$ cat src/rtl/jacobi_sweep_scheduler.sv
// Cyclic Jacobi sweep scheduler: walks every off-diagonal pivot pair (row<col) in
// row-major order, handshakes each to the rotation datapath, repeats sweeps until converged.
module jacobi_sweep_scheduler #(
  parameter int N          = 32,
  parameter int IDX_W      = 6,
  parameter int MAX_SWEEPS = 16,
  parameter int SW_W       = 5
) (
  input  logic             clk,
  input  logic             reset,
  input  logic             start,
  output logic             busy,
  output logic             done,
  output logic             converged,
  output logic [SW_W-1:0]  sweep_cnt,
  output logic             g_init,
  output logic             rot_valid,
  input  logic             rot_ready,
  output logic [IDX_W-1:0] row,
  output logic [IDX_W-1:0] col,
  input  logic             rot_done,
  input  logic             pivot_small
);

  typedef enum logic [2:0] {IDLE, INIT, ISSUE, WAIT, DONE} state_t;

  localparam logic [IDX_W-1:0] LAST_COL = IDX_W'(N - 1);
  localparam logic [IDX_W-1:0] LAST_ROW = IDX_W'(N - 2);
  localparam logic [SW_W-1:0]  SW_LIMIT = SW_W'(MAX_SWEEPS);

  state_t          state;
  logic            all_small;
  logic            small_next;
  logic [SW_W-1:0] sweep_next;

  always_comb begin
    small_next = all_small & pivot_small;
    sweep_next = sweep_cnt + SW_W'(1);
  end

  always_ff @(posedge clk) begin
    if (reset) begin
      state     <= IDLE;
      busy      <= 1'b0;
      done      <= 1'b0;
      converged <= 1'b0;
      sweep_cnt <= '0;
      g_init    <= 1'b0;
      rot_valid <= 1'b0;
      row       <= '0;
      col       <= '0;
      all_small <= 1'b1;
    end else begin
      g_init <= 1'b0;
      done   <= 1'b0;
      case (state)
        IDLE: begin
          if (start) begin
            row       <= '0;
            col       <= IDX_W'(1);
            sweep_cnt <= '0;
            all_small <= 1'b1;
            converged <= 1'b0;
            busy      <= 1'b1;
            g_init    <= 1'b1;
            state     <= INIT;
          end
        end
        INIT: begin
          rot_valid <= 1'b1;
          state     <= ISSUE;
        end
        ISSUE: begin
          if (rot_ready) begin
            rot_valid <= 1'b0;
            state     <= WAIT;
          end
        end
        WAIT: begin
          if (rot_done) begin
            all_small <= small_next;
            if (col < LAST_COL) begin
              col    <= col + IDX_W'(1);
              g_init <= 1'b1;
              state  <= INIT;
            end else if (row < LAST_ROW) begin
              row    <= row + IDX_W'(1);
              col    <= row + IDX_W'(2);
              g_init <= 1'b1;
              state  <= INIT;
            end else begin
              // Sweep end: the flag includes the pivot finishing right now.
              sweep_cnt <= sweep_next;
              if (small_next) begin
                converged <= 1'b1;
                done      <= 1'b1;
                state     <= DONE;
              end else if (sweep_next == SW_LIMIT) begin
                converged <= 1'b0;
                done      <= 1'b1;
                state     <= DONE;
              end else begin
                row       <= '0;
                col       <= IDX_W'(1);
                all_small <= 1'b1;
                g_init    <= 1'b1;
                state     <= INIT;
              end
            end
          end
        end
        DONE: begin
          busy  <= 1'b0;
          state <= IDLE;
        end
        default: state <= IDLE;
      endcase
    end
  end

endmodule

$ cat config.mk
export PLATFORM = ihp-sg13g2
export DESIGN_NAME = jacobi_sweep_scheduler
export DESIGN_NICKNAME = d
export VERILOG_FILES = /design/src/rtl/jacobi_sweep_scheduler.sv
export SDC_FILE = /design/constraint.sdc
export NUM_CORES = 1
export LEC_CHECK = 0
export ABC_AREA = 1
export BUFFER_PORTS_ARGS = -buffer_cell sg13g2_buf_1
export CAP_MARGIN = 0
export CORE_ASPECT_RATIO = 0.75
export CORE_MARGIN = 20
export CORE_UTILIZATION = 25
export CTS_CLUSTER_SIZE = 7
export DETAILED_ROUTE_END_ITERATION = 8
export SLEW_MARGIN = 20
export SYNTH_ARGS = -nofsm -noshare
export SYNTH_HDL_FRONTEND = slang
export SYNTH_SLANG_ARGS = --single-unit
$ cat constraint.sdc
create_clock -name clk -period 1.85 [get_ports clk]
set_input_delay 0.37 -clock clk [delete_from_list [all_inputs] [get_ports clk]]
set_output_delay 0.37 -clock clk [all_outputs]
set_load 0.01 [all_outputs]
---- Word-level counts from Yosys, hierarchy flattened ----
Cells that the tools add are included.
word-level totals
  output and inout bits ................... 22
  word-level logic and storage cells ...... 99
  bits in registers ....................... 26
operators by class
  mux-type cells .......................... 52
  order comparisons ....................... 2
  bitwise logic cells ..................... 3
  add/subtract/negate cells ............... 4
  equality and inequality tests ........... 15
  reductions and logical operators ........ 13
operators with widths
  operator                                            count
  two-way mux 6 bit                                   12
  one-hot mux 6 bit (2 select lines)                  2
  two-way mux 3 bit                                   7
  two-way mux 1 bit                                   20
  two-way mux 5 bit                                   4
  adder 6 x 1 -> 6 bit, second input constant         2
  < comparator 6 x 5 -> 1 bit, second input constant  2
  one-hot mux 3 bit (4 select lines)                  1
  AND reduction 6 bit                                 2
  != test 2 bit, second input constant                5
  one-hot mux 1 bit (2 select lines)                  5
  one-hot mux 5 bit (2 select lines)                  1
  AND reduction 5 bit                                 2
  != test 3 bit, second input constant                3
  != test 4 bit, second input constant                2
  adder 6 x 2 -> 6 bit, second input constant         1
  == test 3 x 2 -> 1 bit, second input constant       2
  AND reduction 3 bit                                 2
  nonzero test 2 bit                                  3
  adder 5 x 1 -> 5 bit, second input constant         1
  == test 5 bit, second input constant                1
  OR reduction 5 bit                                  1
  AND reduction 2 bit                                 2
  == test 3 x 1 -> 1 bit, second input constant       1
  other kinds (4)                                     5

---- Logic depth before layout (Yosys ltp) ----
Gate-level depths: netlist of run 1.
  depth in word-level cells ............... 8
  gate-level depth with buffers ........... 10

---- Least setup slack after synthesis of run 1 ----
Ideal clock, no wire load.
  path type ............................... flip-flop to flip-flop
  from .................................... reg row[1]
  to ...................................... reg col[1]
  setup slack ............................. 0.715 ns
  period minus slack after synthesis ...... 1.135 ns
  cell stages (with the launch flop) ...... 9
  arrival time ............................ 1.017 ns
  data required time ...................... 1.732 ns
  path through ............................ dfrbpq_1 nand2_2 nor2b_2 nand2_2 inv_2 nand4_1 nand2_2 nand2b_1 nor2b_1
between the ends
  longest elaborated chain between the ends .. 5
RTL lines
  item                                                                        RTL line  RTL
  from (decl)                                                                 19        output logic [IDX_W-1:0] row,
  from (signal assigned)                                                      87        row <= row + IDX_W'(1);
  adder 6 x 2 -> 6 bit / < comparator 6 x 5 -> 1 bit (equally long branches)  88, 86
  two-way mux 6 bit                                                           86        end else if (row < LAST_ROW) begin
  two-way mux 6 bit                                                           82        if (col < LAST_COL) begin
  two-way mux 6 bit                                                           80        if (rot_done) begin
  one-hot mux 6 bit (2 select lines)                                          56        case (state)
  to (signal assigned)                                                        83        col <= col + IDX_W'(1);
  to (signal assigned)                                                        88        col <= row + IDX_W'(2);
  to (decl)                                                                   20        output logic [IDX_W-1:0] col,
Parallel ways exist; a longest one is shown, timed or not. The select of a mux whose other input is x is not followed.
A chain may end at the register's enable or synchronous reset.

---- Worst setup path in the final report of run 1 ----
  from .................................... reg state[0]
  to ...................................... reg row[2]
between the ends
  longest elaborated chain between the ends .. 3
RTL lines
  item                                                              RTL line  RTL
  from (decl)                                                       31        state_t state;
  from (signal assigned)                                            43        state <= IDLE;
  from (signal assigned)                                            66        state <= INIT;
  from (signal assigned)                                            71        state <= ISSUE;
  == test 3 x 2 -> 1 bit / zero test 3 bit (equally long branches)  56
  != test 3 bit (no source line) (tied with other cells)            -
  AND reduction 6 bit (no source line)                              -
Parallel ways exist; a longest one is shown, timed or not.

==> metrics.md, run 1 <==
| Metric | Value |
|---|---|
| Num ports | `28` |
| Share of cells above drive strength 1 | `8.300%` |
| Cell taking the most area after synthesis | `dfrbpq_1` |
| Most frequent cell after synthesis | `nand2_1` |
| Most frequent CP cell | `nor2_1` |
| Die footprint | `0.02065 sq mm` |
| Post-Synthesis Cell Area | `0.002673 sq mm` |
| Initial DRC count | `54` |
| Clk buf depth | `2` |
| Pleak | `429.7 nW` |
| Top cells by count, synth | `nand2_1, dfrbpq_1, a21oi_1` |
| Sw Share | `28.88%` |
| Max transition margin | `87.33%` |
| Max-cap viol count | `0` |
| Syn Area/Cell | `13.23 sq um` |
| Type of origin of the critical path | `flop` |
| CP max FO | `7` |
| Final setup viols | `0` |
| Htree depth | `2` |
| Worst path max stage delay | `320 ps` |
| Fin crit share | `87.26%` |
| Worst IR Drop VDD | `4.645 mV` |
| Max Freq | `619.5 MHz` |
| Synthesis Warnings | `1` |
| Seq pwr share | `57.5%` |
| Dpl hpwl | `4.161 mm` |
| CTS resizes | `0` |
| Worst Path Buf+Inv | `0` |
| Root Buffer Master | `buf_4` |
| Die Ht | `129.5 um` |
| Power share of the clock group | `14.1%` |
| R2R Setup Slk | `240 ps` |
| Remaining DRCs | `0` |
| PD cells | `486.6 mW/mm^2` |
| Nets | `261` |
| Measured slew at the worst slew-check pin | `317.6 ps` |
| Clk slew on worst S/H paths | `50 ps` |
| Total wire length | `5.078 mm` |
| Global route overflow | `0` |
| Worst-Skew Late Latency | `190 ps` |
| HP Class | `flop to flop` |
| Internal | `1.064 mW` |
| Flops & latches, synth | `24` |
| CP Capture Point | `row[2]$_SDFFE_PP0P_` |
| Setup CP Type | `flop to flop` |
| Routed wire per std cell | `20.07 um` |
| CP startpoint | `state[0]$_SDFFE_PP0P_` |
| Num CTS Buffers | `5` |
| CTS tree | `done` |
| Clock Skews | `5.266 ps` |
| Sw Pwr | `432.4 uW` |
| Logic pwr share | `28.3%` |
| Most used DFF post-synth | `dfrbpq_1` |
| Largest net degree at the start of global routing | `9` |
| Final TNS setup | `0 ps` |
| Worst path slowest cell | `nand3_1` |
| DR pass1 iterations | `4` |
| Sinks on Clock Net | `24` |
| Pins over their fanout limit | `0` |
| Unrepaired setup endpoints after global routing | `false` |
| Overall Global Routing Usage | `3.475%` |
| Crit path depth | `7` |
| Area Overhead vs Synth | `15.14%` |
| Cell Rows | `22` |
| Die W | `159.4 um` |
| Reg-to-Reg End | `row[2]$_SDFFE_PP0P_` |
| GP Congestion | `0.5126` |
| Critical path endpoint category | `flop` |
| R2R depth | `7` |
| Ant. Diodes | `0` |
| Reg2reg start | `state[0]$_SDFFE_PP0P_` |
| Mapped Cells | `202` |
| Core area | `0.009899 sq mm` |
| Final Hold Vio Count | `0` |
| Fin crit period | `1614 ps` |
| Register area share after synthesis | `43.99%` |
| Area contributors post-synth | `dfrbpq_1, nand2_1, a21oi_1` |
| Via count | `1323` |
| Top cell type's share of synthesized area | `43.99%` |
| Post-CTS setup buffer count | `0` |
| Final core utilization | `31.09%` |
| Initial antenna violation count | `0` |
| Worst EP required | `1920 ps` |
| Vias in the first global route | `1374` |
| Vias per inst | `5.229` |
| Delay-heaviest family, CP | `simple AND/OR/NAND/NOR gates` |
| Hold Buf Count CTS | `0` |
| Antenna Nets Post-Route | `0` |
| Worst Path Arrival | `1680 ps` |
| Starting Density | `27.00%` |
| Fin. max-slew vios | `0` |
| Critical-path cell list | `nand3_1 > and2_1 > nor2_1 > nand2_2 > nor2_1 > nand2_1 > a21oi_1` |
| # port buffers | `25` |
| First-pass GRT wire length | `8.136 mm` |
| Outcome | `complete, no violations` |
| Tapcells inserted | `0` |
| Synth unique cells | `26` |
-- tightest hold or removal path: stages, from the launching register on --
cell	delay, ps
dfrbpq_1	180
nand2_1	40
a21oi_1	50
-- layer usage --
layer	track usage, %	vias to the layer above	wire length [um]
Metal1	-	740	-
Metal5	0	-	4
Metal3	6.790	6	2718
Metal2	7.096	575	2336
Metal4	0	2	19
-- power by group through the flow --
stage / sequential [mW] / clock (mW) / combinational, mW
2_1_floorplan: 0.869 / 0 / 0.309
3_3_place_gp: 0.870 / 0 / 0.424
3_5_place_dp: 0.873 / 0 / 0.426
4_1_cts: 0.863 / 0.222 / 0.428
5_1_grt: 0.871 / 0.243 / 0.482
6_report: 0.861 / 0.212 / 0.424
-- kinds of logic after synthesis --
family                 count (synthesis)  share of synthesized area (%)
XOR/XNOR                               6                          3.259
buffers and inverters                 27                          6.246
AO/OA/AOI/OAI                         27                          9.367
other                                  2                         0.5431
AND/OR/NAND/NOR                      116                          36.59
flip-flops                            24                          43.99
-- stage by stage --
step | setup WS (ps) | area (sq um) | cells | hold WS, ps | power (mW)
6_report | 235.8 | 3077 | 253 | 300.2 | 1.497
5_1_grt | 78.95 | 3077 | 253 | 327.6 | 1.595
4_1_cts | 251.4 | 3077 | 253 | 307.0 | 1.513
3_5_place_dp | 272.2 | 3005 | 248 | 294.2 | 1.299
3_3_place_gp | 358.6 | 3005 | 248 | 289.7 | 1.294
2_1_floorplan | 715.1 | 2847 | 226 | 298.7 | 1.178
-- how the worst min path moves through the flow --
stage          cells past startpoint                 startpoint  slack (ps)                        end
5_1_grt                            2  sweep_cnt[2]$_SDFFE_PP0P_         330  sweep_cnt[2]$_SDFFE_PP0P_
4_1_cts                            2     rot_valid$_SDFFE_PP0P_         310     rot_valid$_SDFFE_PP0P_
3_5_place_dp                       2     rot_valid$_SDFFE_PP0P_         290     rot_valid$_SDFFE_PP0P_
3_3_place_gp                       2     rot_valid$_SDFFE_PP0P_         290     rot_valid$_SDFFE_PP0P_
2_1_floorplan                      2  sweep_cnt[2]$_SDFFE_PP0P_         300  sweep_cnt[2]$_SDFFE_PP0P_
6_report                           2     rot_valid$_SDFFE_PP0P_         300     rot_valid$_SDFFE_PP0P_
-- flip-flops by register name (all words and copies together), names as in the netlist --
register and count:
all_small 1, converged 1, row 5, rot_valid 1, busy 1, sweep_cnt 5, done 1, col 5
g_init 1, state 3
-- placed cells by master (no fill, tap or decap), drive strengths merged --
cell type  instances
nand4              4
xor2               2
nor2              20
a22oi              1
nand2             56
nand2b             6
nand3b             2
tiehi             24
dfrbpq            24
buf               34
nor3               7
and2               1
xnor2              4
o21ai              6
inv               20
nor2b              7
a21o               1
a21oi             19
nand3             13
tielo              2
-- cell type report --
class                      count  area [sq um]
clock buffer                   5         72.58
timing repair buffer          29         212.3
inverter                      20         112.5
fill                         688          6822
multi-input combinational    149          1315
tie                           26         188.7
sequential                    24          1176
Power figures use the tool's default switching activity.
==> inputs of run 2 (changes only) <==
--- a/config.mk
+++ b/config.mk
@@ -13,6 +13,7 @@
 export CORE_UTILIZATION = 25
 export CTS_CLUSTER_SIZE = 7
 export DETAILED_ROUTE_END_ITERATION = 8
+export SETUP_SLACK_MARGIN = 0.4
 export SLEW_MARGIN = 20
 export SYNTH_ARGS = -nofsm -noshare
 export SYNTH_HDL_FRONTEND = slang
==> run 2 against run 1 <==
Effect of this change:
- first-iteration DRC count decreased by 5.6%
- global-route usage barely moved
- clock-buffer cell count unchanged
- critical path type unchanged
- critical endpoint is now col[2]$_SDFFE_PP0P_
- highest routed layer is now Metal4
==> metrics.md, run 2 (synthesis gave the netlist of run 1 again) <==
| Metric | Value |
|---|---|
| Htree depth | `2` |
| Global route overflow | `0` |
| Final setup viols | `0` |
| Share of cells above drive strength 1 | `9.804%` |
| Via count | `1333` |
| Pre-CTS setup slack | `272.2 ps` |
| Root Buffer Master | `buf_4` |
| Metal3 WL | `2.720 mm` |
| Largest net degree at the start of global routing | `9` |
| CP max FO | `7` |
| Die W | `159.4 um` |
| Routed length on Metal4 | `41 um` |
| Initial DRC count | `51` |
| Final TNS setup | `0 ps` |
| Fin crit period | `1314 ps` |
| Initial antenna violation count | `0` |
| Clk slew on worst S/H paths | `50 ps` |
| Core area | `0.009899 sq mm` |
| Regs by FF count | `col x5, row x5, sweep_cnt x5` |
| Measured slew at the worst slew-check pin | `311.7 ps` |
| Most frequent CP cell | `nand2_2` |
| Worst EP required | `1930 ps` |
| Final Hold Vio Count | `0` |
| Num CTS Buffers | `5` |
| Slack of the critical path | `535.7 ps` |
| R2R Setup Slk | `540 ps` |
| Worst-Skew Late Latency | `190 ps` |
| PD cells | `485.6 mW/mm^2` |
| Worst IR Drop VDD | `4.497 mV` |
| Starting Density | `27.00%` |
| Clock Skews | `4.692 ps` |
| Max transition margin | `87.57%` |
| Die Ht | `129.5 um` |
| Fin crit share | `71.04%` |
| Outcome | `complete, no violations` |
| Final core utilization | `31.40%` |
| Max Freq | `760.9 MHz` |
| Pins over their fanout limit | `0` |
| Clk buf depth | `2` |
| Remaining DRCs | `0` |
| Worst path slowest cell | `nand4_1` |
| Vias per inst | `5.227` |
| Type of origin of the critical path | `flop` |
| Total wire length | `5.094 mm` |
| Metal2 WL | `2.332 mm` |
| HP Class | `flop to flop` |
| Area Overhead vs Synth | `16.29%` |
| Nets | `263` |
| Antenna Nets Post-Route | `0` |
| Overall Global Routing Usage | `3.500%` |
| GP Congestion | `0.5126` |
| DR pass1 iterations | `4` |
| Sinks on Clock Net | `24` |
| Ant. Diodes | `0` |
| Most frequent cells in the layout | `nand2_1, buf_1, dfrbpq_1, tiehi, a21oi_1` |
| Pleak | `427.6 nW` |
| CTS tree | `done` |
| Tapcells inserted | `0` |
| Setup CP Type | `flop to flop` |
| Vias in the first global route | `1387` |
| Critical path endpoint category | `flop` |
| First-pass GRT wire length | `8.208 mm` |
| Dpl hpwl | `4.161 mm` |
| Most common library cell in the layout ignoring fill and taps | `nand2_1` |
| Cell Rows | `22` |
| Fin. max-slew vios | `0` |
| # port buffers | `25` |
| Critical-path cell list | `nand2_2 > nor2b_2 > nand2_2 > inv_2 > nand4_1 > nand2_2 > nand2b_1 > nor2b_1` |
| Worst path max stage delay | `300 ps` |
| Max-cap viol count | `0` |
| Num ports | `28` |
| Unrepaired setup endpoints after global routing | `false` |
| Routed wire per std cell | `19.98 um` |
| FILL cells | `689` |
| Worst Path Arrival | `1390 ps` |
| Die footprint | `0.02065 sq mm` |
run 2: cell types whose count changed in the layout (fill, tap and decap cells not counted):
cell,before,now
nor2_2,3,4
buf_1,28,29
inv_1,18,17
buf_4,5,6
inv_2,2,3
nor2_1,17,16
nand2_1,49,48
nand2_2,7,8
run 2: report_power, final:
group	switching [mW]	internal [mW]
combinational	0.269	0.166
sequential	0.0571	0.805
clock	0.112	0.0998
total	0.439	1.07
run 2: final cells by class:
type	instances	area [sq um]	share of cell area, %
clock buffers	5	72.58	2.335
flip-flops and latches	24	1176	37.83
multi-input cells	149	1323	42.56
tie cells	26	188.7	6.071
repair buffers	31	234.1	7.531
inverters	20	114.3	3.678
run 2: repair_timing:
action                                  4_1_cts  5_1_grt
hold buffers                                  0        0
pin swaps                                     1        0
resized for setup                             0        3
hold endpoints to repair                      0        0
endpoints found under the setup margin       17       16
setup buffers                                 2        0
run 2: path summary, 6_finish.rpt:
kind	to	cells after the start	start
setup reg to reg	col[2]$_SDFFE_PP0P_	8	row[1]$_SDFFE_PP0P_
hold reg to reg	rot_valid$_SDFFE_PP0P_	2	rot_valid$_SDFFE_PP0P_
setup / recovery	col[2]$_SDFFE_PP0P_	8	row[1]$_SDFFE_PP0P_
hold / removal	rot_valid$_SDFFE_PP0P_	2	rot_valid$_SDFFE_PP0P_
run 2: per-layer routing:
layer   vias up  global-route usage, %  part of all wire (%)
Metal3       15                  6.790                    53
Metal2      575                  7.213                    46
Metal5        -                      0                     0
Metal1      743                      -                     -
Metal4        0                      0                  0.80
run 2: metrics by stage:
stage	hold WS [ps]	cell area [sq um]	total power, mW	cells
detailed placement	294.2	3005	1.299	248
global placement	289.7	3005	1.294	248
global route	327.6	3108	1.605	255
CTS	307.0	3099	1.517	255
finish	300.7	3108	1.509	255
floorplan	298.7	2847	1.178	226
run 2: worst max-delay path: cells and delay by family, from the launching register on:
kind,cells,cell delay [ps]
DFF,1,280
buffers and inverters,1,70
and+or+nand+nor,7,840
==> inputs of run 3 (changes only) <==
==> constraint.sdc (replaced) <==
create_clock -name clk -period 1.1 [get_ports clk]
set_input_delay 0.22 -clock clk [delete_from_list [all_inputs] [get_ports clk]]
set_output_delay 0.22 -clock clk [all_outputs]
set_load 0.01 [all_outputs]
==> run 3 against run 2 <==
Effect of this change:
- largest cell class unchanged
- non-clock buffer count increased by 61
- critical path depth is 2 higher
- maximum frequency rose by 11%
- power grew 110%
- first-iteration DRC count stayed put
- largest power group unchanged
- sequential cell count did not move
- critical path type unchanged
- clock skew shrank 1.8 ps
- wire length up 23%
- the run now ends with setup timing unresolved
- sequential power increased by 68%
- worst setup slack got worse by 620 ps
- highest routed layer unchanged
==> metrics.md, run 3 (synthesis gave the netlist of run 1 again) <==
| Metric | Value |
|---|---|
| Metal3 WL | `2.988 mm` |
| Via count | `1542` |
| Ant. Diodes | `0` |
| CP max FO | `5` |
| Setup CP Type | `flop to flop` |
| Failing checks | `setup timing` |
| Final setup viols | `13` |
| Initial antenna violation count | `0` |
| Most frequent cells in the layout | `buf_1, nand2_1, buf_8, nand2_2, tiehi` |
| Type of origin of the critical path | `flop` |
| Total Power | `3.225 mW` |
| Area Overhead vs Synth | `58.11%` |
| GP Congestion | `0.5165` |
| Antenna Nets Post-Route | `0` |
| Fin crit share | `107.9%` |
| Most common library cell in the layout ignoring fill and taps | `buf_1` |
| Measured slew at the worst slew-check pin | `220.6 ps` |
| Routed length on Metal4 | `52 um` |
| Pins over their fanout limit | `0` |
| # port buffers | `25` |
| Die footprint | `0.02065 sq mm` |
| Outcome | `complete, but fails checks` |
| PD cells | `763.2 mW/mm^2` |
| Clk slew on worst S/H paths | `50 ps` |
| Total wire length | `6.279 mm` |
| Worst Path Arrival | `1260 ps` |
| Nets | `324` |
| Initial DRC count | `51` |
| Tapcells inserted | `0` |
| Num ports | `28` |
| First-pass GRT wire length | `9.576 mm` |
| Htree depth | `2` |
| Slack of the critical path | `-86.64 ps` |
| Max Freq | `842.7 MHz` |
| Core area | `0.009899 sq mm` |
| Vias in the first global route | `1562` |
| Fin. max-slew vios | `0` |
| Sinks on Clock Net | `24` |
| Overall Global Routing Usage | `4.172%` |
| Remaining DRCs | `0` |
| Worst-Skew Late Latency | `190 ps` |
| Worst IR Drop VDD | `11.26 mV` |
| Die W | `159.4 um` |
| Dpl hpwl | `4.630 mm` |
| Hold Buf Count CTS | `0` |
| Routed wire per std cell | `19.68 um` |
| Max transition margin | `91.20%` |
| Metal2 WL | `3.239 mm` |
| Final Hold Vio Count | `0` |
| Cell Rows | `22` |
| HP Class | `input pin to flop` |
| Global route overflow | `0` |
| Clk buf depth | `2` |
| Die Ht | `129.5 um` |
| FILL cells | `634` |
| Starting Density | `27.00%` |
| Clock Skews | `2.929 ps` |
| CTS tree | `done` |
| Final TNS setup | `-514.3 ps` |
| Max-cap viol count | `0` |
| Fin crit period | `1187 ps` |
| Share of cells above drive strength 1 | `36.68%` |
| Critical path endpoint category | `flop` |
| Worst EP required | `1170 ps` |
| DR pass1 iterations | `6` |
| Num CTS Buffers | `5` |
| Vias per inst | `4.834` |
| Pleak | `379.9 nW` |
| Largest net degree at the start of global routing | `9` |
| Unrepaired setup endpoints after global routing | `true` |
| Root Buffer Master | `buf_4` |
| Pre-CTS setup slack | `-52.61 ps` |
| Regs by FF count | `col x5, row x5, sweep_cnt x5` |
[run 3: cell types whose count changed in the layout (fill, tap and decap cells not counted), moves of 9 or more]
cell,previous run,this run
buf_1,29,56
buf_8,0,26
dfrbpq_1,24,4
dfrbpq_2,0,20
nand2_1,48,32
nand2_2,8,24
buf_2,1,10
[run 3: area by class of cell]
cell class                      instances  area [sq um]  share of cell area [%]
Clock buffer                            8         94.35                   2.233
Inverter                               20         128.8                   3.049
Multi-Input combinational cell        149          1470                   34.78
Sequential cell                        24          1212                   28.68
Tie cell                               26         188.7                   4.465
Timing Repair Buffer                   92          1132                   26.79
[run 3: critical path, cell delays in order, from the launching register on]
cell,delay [ps]
dfrbpq_2,200
inv_4,30
nand3_1,60
buf_1,90
o21ai_1,80
nor2_2,100
nand2_2,110
buf_1,100
nor2_2,140
nand2_2,90
a21oi_2,70
[run 3: worst paths after layout]
path                                    end  slack [ps]  cells after the start                 startpoint
setup / recovery        row[1]$_SDFFE_PP0P_         -90                     10      state[2]$_SDFFE_PP0P_
hold / removal              done$_SDFF_PP0_         290                      4                   rot_done
setup reg to reg        row[1]$_SDFFE_PP0P_         -90                     10      state[2]$_SDFFE_PP0P_
hold reg to reg   sweep_cnt[3]$_SDFFE_PP0P_         320                      2  sweep_cnt[3]$_SDFFE_PP0P_
[run 3: repair_timing]
action | in CTS | in global routing
endpoints found under the setup margin | 42 | 44
setup buffers | 17 | 14
resized for setup | 72 | 27
pin swaps | 14 | 11
[run 3: report_power, final]
group,total [mW],internal (mW),switching (mW)
combinational,1.38,0.714,0.664
clock,0.393,0.198,0.194
sequential,1.45,1.37,0.0793
total,3.23,2.29,0.937
[run 3: per-stage QoR]
| stage | cell area, sq um | hold slack [ps] | util (%) | std cells |
|---|---|---|---|---|
| 3_5_place_dp | 3306 | 292.9 | 33.39 | 280 |
| 4_1_cts | 3995 | 291.6 | 40.36 | 305 |
| 5_1_grt | 4226 | 305.8 | 42.69 | 319 |
| 3_3_place_gp | 3306 | 286.8 | 33.39 | 280 |
| 2_1_floorplan | 2941 | 278.7 | - | 226 |
| 6_report | 4226 | 288.5 | 42.69 | 319 |
[run 3: per-layer routing]
layer	part of all wire (%)	global-route usage, %	vias up
Metal2	52	9.470	653
Metal5	0	0	-
Metal3	48	7.472	14
Metal4	0.83	0	0
Metal1	-	-	875
